[src/rtl/brlite_local_ni.sv]
// PE-side network interface for the BrLite router LOCAL port. A TX FSM injects
// PE flits through the router's req/ack handshake, and an RX FIFO buffers delivered flits for the PE.
package brlite_local_ni_pkg;
  typedef logic [15:0] br_data_t;
endpackage

module brlite_local_ni
  import brlite_local_ni_pkg::*;
#(
  parameter int RX_DEPTH = 4,
  parameter int CNT_W    = 16
) (
  input  logic                        clk_i,
  input  logic                        rst_i,
  input  br_data_t                    pe_tx_data_i,
  input  logic                        pe_tx_valid_i,
  output logic                        pe_tx_ready_o,
  output br_data_t                    noc_flit_o,
  output logic                        noc_req_o,
  input  logic                        noc_ack_i,
  input  logic                        noc_busy_i,
  input  br_data_t                    noc_flit_i,
  input  logic                        noc_req_i,
  output logic                        noc_ack_o,
  output br_data_t                    pe_rx_data_o,
  output logic                        pe_rx_valid_o,
  input  logic                        pe_rx_ready_i,
  output logic [$clog2(RX_DEPTH):0]   rx_level_o,
  output logic [CNT_W-1:0]            tx_cnt_o,
  output logic [CNT_W-1:0]            rx_cnt_o,
  output logic [1:0]                  tx_state_o
);

  localparam int PTR_W = $clog2(RX_DEPTH);
  localparam int LVL_W = PTR_W + 1;

  // Handshakes: a PE-side transfer happens on a rising edge where valid and
  // ready are both high; a NoC-side transfer on an edge where req and ack are
  // both high. The offering side holds data stable until that edge.

  typedef enum logic [1:0] {
    TX_IDLE = 2'd0,
    TX_WAIT = 2'd1,
    TX_SEND = 2'd2
  } tx_state_t;

  tx_state_t tx_state;
  tx_state_t tx_next;
  br_data_t  tx_reg;

  assign noc_flit_o = tx_reg;
  assign tx_state_o = tx_state;

  always_comb begin
    tx_next = tx_state;
    case (tx_state)
      TX_IDLE: if (pe_tx_valid_i && pe_tx_ready_o) tx_next = TX_WAIT;
      TX_WAIT: if (!noc_busy_i) tx_next = TX_SEND;
      // Busy is deliberately ignored here: once req is up it holds until ack.
      TX_SEND: if (noc_req_o && noc_ack_i) tx_next = TX_IDLE;
      default: tx_next = TX_IDLE;
    endcase
  end

  always_ff @(posedge clk_i or posedge rst_i) begin
    if (rst_i) begin
      tx_state      <= TX_IDLE;
      pe_tx_ready_o <= 1'b0;
      noc_req_o     <= 1'b0;
      tx_reg        <= '0;
      tx_cnt_o      <= '0;
    end else begin
      tx_state      <= tx_next;
      pe_tx_ready_o <= (tx_next == TX_IDLE);
      noc_req_o     <= (tx_next == TX_SEND);
      if (tx_state == TX_IDLE && pe_tx_valid_i && pe_tx_ready_o) tx_reg <= pe_tx_data_i;
      if (noc_req_o && noc_ack_i) tx_cnt_o <= tx_cnt_o + CNT_W'(1);
    end
  end

  br_data_t         rx_mem [RX_DEPTH];
  logic [PTR_W-1:0] rx_wr_ptr;
  logic [PTR_W-1:0] rx_rd_ptr;
  logic             rx_full;
  logic             rx_push;
  logic             rx_pop;

  // Ack is a function of registered level only, never of pe_rx_ready_i.
  assign rx_full       = (rx_level_o == LVL_W'(RX_DEPTH));
  assign noc_ack_o     = !rx_full && !rst_i;
  assign pe_rx_valid_o = (rx_level_o != '0);
  assign pe_rx_data_o  = rx_mem[rx_rd_ptr];
  assign rx_push       = noc_req_i && noc_ack_o;
  assign rx_pop        = pe_rx_valid_o && pe_rx_ready_i;

  always_ff @(posedge clk_i) begin
    if (rx_push) rx_mem[rx_wr_ptr] <= noc_flit_i;
  end

  always_ff @(posedge clk_i or posedge rst_i) begin
    if (rst_i) begin
      rx_wr_ptr  <= '0;
      rx_rd_ptr  <= '0;
      rx_level_o <= '0;
      rx_cnt_o   <= '0;
    end else begin
      if (rx_push) begin
        rx_wr_ptr <= rx_wr_ptr + PTR_W'(1);
        rx_cnt_o  <= rx_cnt_o + CNT_W'(1);
      end
      if (rx_pop) rx_rd_ptr <= rx_rd_ptr + PTR_W'(1);
      case ({rx_push, rx_pop})
        2'b10:   rx_level_o <= rx_level_o + LVL_W'(1);
        2'b01:   rx_level_o <= rx_level_o - LVL_W'(1);
        default: rx_level_o <= rx_level_o;
      endcase
    end
  end

endmodule

[config.mk]
export PLATFORM = asap7
export DESIGN_NAME = brlite_local_ni
export DESIGN_NICKNAME = d
export VERILOG_FILES = /design/src/rtl/brlite_local_ni.sv
export SDC_FILE = /design/constraint.sdc
export NUM_CORES = 1
export LEC_CHECK = 0
export ABC_AREA = 1
export BUFFER_PORTS_ARGS = -buffer_cell BUFx2_ASAP7_75t_R
export CAP_MARGIN = 10
export CORE_MARGIN = 1.2
export CORE_UTILIZATION = 62
export CORNER = TC
export DETAILED_ROUTE_END_ITERATION = 7
export GPL_TIMING_DRIVEN = 0
export PLACE_DENSITY = 0.88
export SLEW_MARGIN = 10
export SYNTH_ARGS = -nofsm -noshare
export SYNTH_HDL_FRONTEND = slang
export SYNTH_SLANG_ARGS = --single-unit
[constraint.sdc]
# times in ps, capacitances in fF
create_clock -name clk_i -period 455 [get_ports clk_i]
set_input_delay 91 -clock clk_i [delete_from_list [all_inputs] [get_ports clk_i]]
set_output_delay 91 -clock clk_i [all_outputs]
set_load 5 [all_outputs]
Word-level counts from Yosys, hierarchy flattened

Memories as Yosys holds them, arrays and structs flattened.
Index checks and enable logic that the tools add are counted.

Muxes and demuxes: 7
Equality and inequality tests: 6
Add/sub/neg operators: 6
Reductions and logical operators: 13

Operators by type and width:

| kind                  | count |
|---|---|
| $add 16x1->16 const B | 2 |
| $logic_and 1x1->1     | 7 |
| $eq 2x2->1 const B    | 3 |
| $mux 2                | 3 |
| $pmux 2 s3            | 1 |
| $pmux 3 s2            | 1 |
| $add 2x1->2 const B   | 2 |
| $eq 2x1->1 const B    | 2 |
| $logic_not 2->1       | 2 |
| $add 3x1->3 const B   | 1 |
| $eq 3x3->1 const B    | 1 |
| $reduce_bool 3->1     | 1 |
| $sub 3x1->3 const B   | 1 |
| $logic_not 1->1       | 2 |
| $mux 1                | 2 |
| $reduce_bool 2->1     | 1 |

Word-level logic and storage cells: 42
Bits in writable memories: 64
Input port bits: 39
Register bits after elaboration: 59
Output and inout bits: 73
Memories: 1

Memories:

| name   | words | width | rd ports | clocked after Yosys merged registers in | write ports | line | RTL |
|---|---|---|---|---|---|---|---|
| rx_mem | 4     | 16    | 1        | 0                                       | 1           | 81   | `br_data_t rx_mem [RX_DEPTH];` |

Logic depth before layout (Yosys ltp)

Word-level depth: 6
Depth in mapped cells: 9
Mapped depth without buffers: 8

Least setup slack after synthesis

Ideal clock, no wire load.

Path kind: register -> output
Start: reg rx_rd_ptr[0]
End: out pe_rx_data_o[10]
Setup slack: 144.4 ps
Cell stages (with the launch flop): 7
Arrival time: 219.6 ps
Cells stage by stage: DFFASRHQNx1 > BUFx2 > INVx1 > BUFx2 > AO21x1 > AO21x1 > NAND2x1

Longest elaborated chain between the ends: 1

RTL lines:

| item                   | line | RTL |
|---|---|---|
| from (decl)            | 83   | `logic [PTR_W-1:0] rx_rd_ptr;` |
| from (signal assigned) | 111  | `if (rx_pop) rx_rd_ptr <= rx_rd_ptr + PTR_W'(1);` |
| $mem_v2 4x16           | -    |  |
| to (decl)              | 25   | `output br_data_t pe_rx_data_o,` |

No other way between the ends.

Final worst setup path

Start: reg rx_rd_ptr[0]
End: out pe_rx_data_o[8]

The elaborated chain is that of the path after synthesis.

==> results by stage <==
Worst setup path:
- The peak fanout along the critical path is 10.
- The worst path arrival time is 335 ps.
- The critical path class is reg -> out.
- The category of the worst setup path launch point is a flip-flop.
- The data required time at the worst endpoint is 364 ps.
- STA classifies the critical path endpoint as a primary output.

Power and ir drop:
- Cell internal power was estimated by the tool at 1130 uW.
- The worst-case IR drop observed on VDD is 6970 uV.
- For this design the total switching power over the nets is 719 uW.
- The switching power as a share of total power is 38.9%.
- The power share of the combinational group is 44.3%.
- Sequential cells burn 36.0% of the power.
- The share of total power dissipated in the clock network is 19.6%.
- The leakage power of the design is 0.0843 uW.
- The power per unit of standard cell area is 17400 mW/mm^2.

Route:
- The vias per cell is 6.59.
- The average routed wire per standard cell is 1.92 um.
- The number of iterations in the first detailed-routing pass is 4.
- The remaining antenna violation count after routing is 0.
- Detailed routing inserted a total of 5975 vias.
- The number of remaining DRC errors is 0.
- After the first detailed-routing iteration, the DRC count stood at 75.
- The final layout contains routed wiring with a total length of 1740 um.

Timing:
- The clock period minus final worst setup slack is 426 ps.
- On the final layout, the worst hold slack is 21.8 ps.
- Setup repair after global routing left no endpoint under its margin.
- The setup TNS is 0 ps.
- The max-slew violation count is 0.
- For the pin with the worst max-slew slack, the measured transition is 69.5 ps.
- The count of endpoints failing setup in the final report is 0.
- The largest clock skew in the final design is 5.65 ps.
- In this run the tightest slew margin relative to its limit is 78.3%.
- The final hold violation count is 0.
- The final critical-path share of the clock period is 93.6%.
- The maximum achievable frequency is 2350 MHz.

Floorplanning:
- The die span in y is 14.2 um.
- The standard cell core area is 137 sq um.
- The floorplan die width is 14.2 um.
- The number of top-level design ports is 112.
- The effective utilization at floorplan is 63.5%.
- The number of core rows is 43.
- The floorplan step defined a die boundary enclosing 202 sq um.

CTS:
- Clock tree synthesis selected as its root buffer the cell BUFx4.
- The H-tree was split into 4 levels.
- The number of buffers added by the clock tree synthesis step is 17.
- The total clock sinks is 122.
- In this run the deepest clock path goes through 2 buffers.
- The CTS clock-pin slew for the worst setup and hold paths is 14 ps.
- The clock reaches the later pin of the worst-skew pair after 85 ps.
- TritonCTS built the clock tree.

Final layout:
- The antenna diode count is 0.
- The layout overhead on the synthesized area is 22.1%.
- The number of nets in the final layout is 847.
- The fraction of final layout cells with drive strength greater than 1 is 27.6%.

Job:
- Max-cap violations in this run came to 0.

Worst hold path:
- The tightest min-delay check is of the in -> async type.

Yosys:
- The cell count after synthesis is 619.
- After synthesis, the cell types taking the most area are DFFASRHQNx1 25%, DFFHQNx1 22%, NAND2x1 11%, OAI21x1 9.5%, AO21x1 9.1%.
- The synthesized area is 86.8 sq um.
- Of all cell types, the one taking the most synthesized area is DFFASRHQNx1.
- The sequential-to-total area share from yosys stat is 46.8%.
- The number of distinct library cells after synthesis is 25.
- Averaged over all synthesized cells, the footprint is 0.140 sq um.
- For this run, the number of Yosys warnings is 1.
- Counting flops with an async set or reset pin after synthesis yields a share of 47.5%.
- Counting flops and latches in the post-synthesis netlist gives 122.
- Among all flip-flop cells after synthesis, the most frequent one is DFFHQNx1.
- The share of the synthesized area in the top cell type is 25.3%.

Global routing:
- The first global-routing pass estimated 2800 um of wire.
- Entering global routing, the biggest net connects 31 pins.
- In the global route stage, overall resource usage came out at 11.1%.
- The via count of the first global-routing pass is 5822.
- The remaining global-route overflow is 0.

Placement:
- The half-perimeter wire length after detailed placement is 1300 um.
- The count of buffers inserted at the top-level ports is 111.
- Routability-driven placement finished with a final weighted congestion of 0.545.

Outcome:
- The run finished with clean final reports.
-- path summary, 6_finish.rpt --
path                                  from              end  slack (ps)  cells past startpoint
min in group clk_i         pe_tx_data_i[0]    noc_flit_o[0]          28                      2
hold / removal                       rst_i      rx_cnt_o[6]          22                      2
setup reg to reg             rx_level_o[0]     rx_mem[3][9]         161                      8
hold reg to reg               rx_mem[2][1]     rx_mem[2][1]          51                      1
setup / recovery              rx_rd_ptr[0]  pe_rx_data_o[8]          29                      7
max in group asynchronous            rst_i      tx_cnt_o[0]         360                      3
-- sequential cells by signal (all words and copies together) (netlist names) --
name           count
tx_state_o         1
rx_mem            64
noc_flit_o        16
rx_level_o         3
rx_rd_ptr          2
rx_cnt_o          16
pe_tx_ready_o      1
rx_wr_ptr          2
tx_cnt_o          16
noc_req_o          1
-- kinds of logic after synthesis --
family          count (synthesis)  synth area share, %
simple gates                  195                 20.8
compound gates                167                 19.4
flops                         122                 46.8
buf+inv                       104                 7.39
xor+xnor                       30                 5.54
other cells                     1               0.0504
-- stage by stage --
step | power (uW) | instances | instance area, sq um | worst slack (ps) | utilization [%]
2_1_floorplan | 1310 | 676 | 89.3 | 144 | -
3_3_place_gp | 1470 | 873 | 99.9 | 104 | 73.1
3_5_place_dp | 1490 | 875 | 100 | 103 | 73.5
4_1_cts | 1850 | 907 | 106 | 13.7 | 77.5
5_1_grt | 1900 | 907 | 106 | 15.8 | 77.5
6_report | 1850 | 907 | 106 | 29.2 | 77.5
-- worst max-delay path: stages, from the launching register on --
cell	delay [ps]
DFFASRHQNx1	53
BUFx2	34
INVx2	26
BUFx2	41
AO21x1	28
AO21x1	24
NAND2x1	13
BUFx2	29
-- final cells by class --
type                    instances  area [sq um]
flip-flops and latches        122          40.6
multi-input cells             392          39.7
fillers                       629          30.7
repair buffers                113          8.62
clock buffers                  29          5.31
plain buffers                  32          3.22
inverters                      72          3.22
tie cells                      58          2.54
well taps                      86          2.51
clock inverters                 3         0.219
-- cell usage in the layout, fill, tap and decap left out, types with 4 or more instances in the layout --
cell | Yosys | routed
TIEHIx1 | 1 | 58
INVx1 | 69 | 67
AO21x1 | 90 | 90
NAND2x1 | 107 | 107
BUFx2 | 17 | 131
NAND3x1 | 8 | 8
BUFx8 | 0 | 4
AOI21x1 | 5 | 5
BUFx10 | 0 | 22
DFFHQNx1 | 64 | 64
NOR2x1 | 49 | 49
OAI21x1 | 71 | 71
INVx2 | 3 | 5
AND3x1 | 14 | 14
BUFx3 | 9 | 9
AND2x2 | 8 | 8
DFFASRHQNx1 | 58 | 58
XOR2x2 | 30 | 30
-- Yosys cell counts, types with 5 or more instances --
cell         count
DFFHQNx1        64
INVx1           69
NOR2x1          49
BUFx2           17
AND3x1          14
AND2x2           8
XOR2x2          30
NAND3x1          8
NAND2x1        107
AOI21x1          5
OAI21x1         71
BUFx3            9
AO21x1          90
DFFASRHQNx1     58
-- power groups by stage --
stage | Clock [uW] | Combinational, uW | Sequential (uW)
2_1_floorplan | 0 | 649 | 659
3_3_place_gp | 0 | 805 | 667
3_5_place_dp | 0 | 819 | 673
4_1_cts | 363 | 822 | 665
5_1_grt | 374 | 854 | 674
6_report | 363 | 819 | 666
-- per-layer routing --
layer	part of all wire [%]	global-route usage (%)	up-vias	wire length [um]
M1	-	-	2275	-
M4	11	5.05	88	187
M7	0	0	-	0
M6	0	0	0	0
M5	4.6	3.76	0	80
M3	53	23.7	388	915
M2	32	21.6	3224	556
-- what timing repair did --
| action | CTS | global route |
|---|---|---|
| resized for setup | 0 | 1 |
| endpoints found under the hold margin | 0 | 0 |
| hold buffers | 0 | 0 |
| endpoints found under the setup margin | 0 | 7 |
| setup buffers | 0 | 0 |
(Power assumes the default switching activity.)
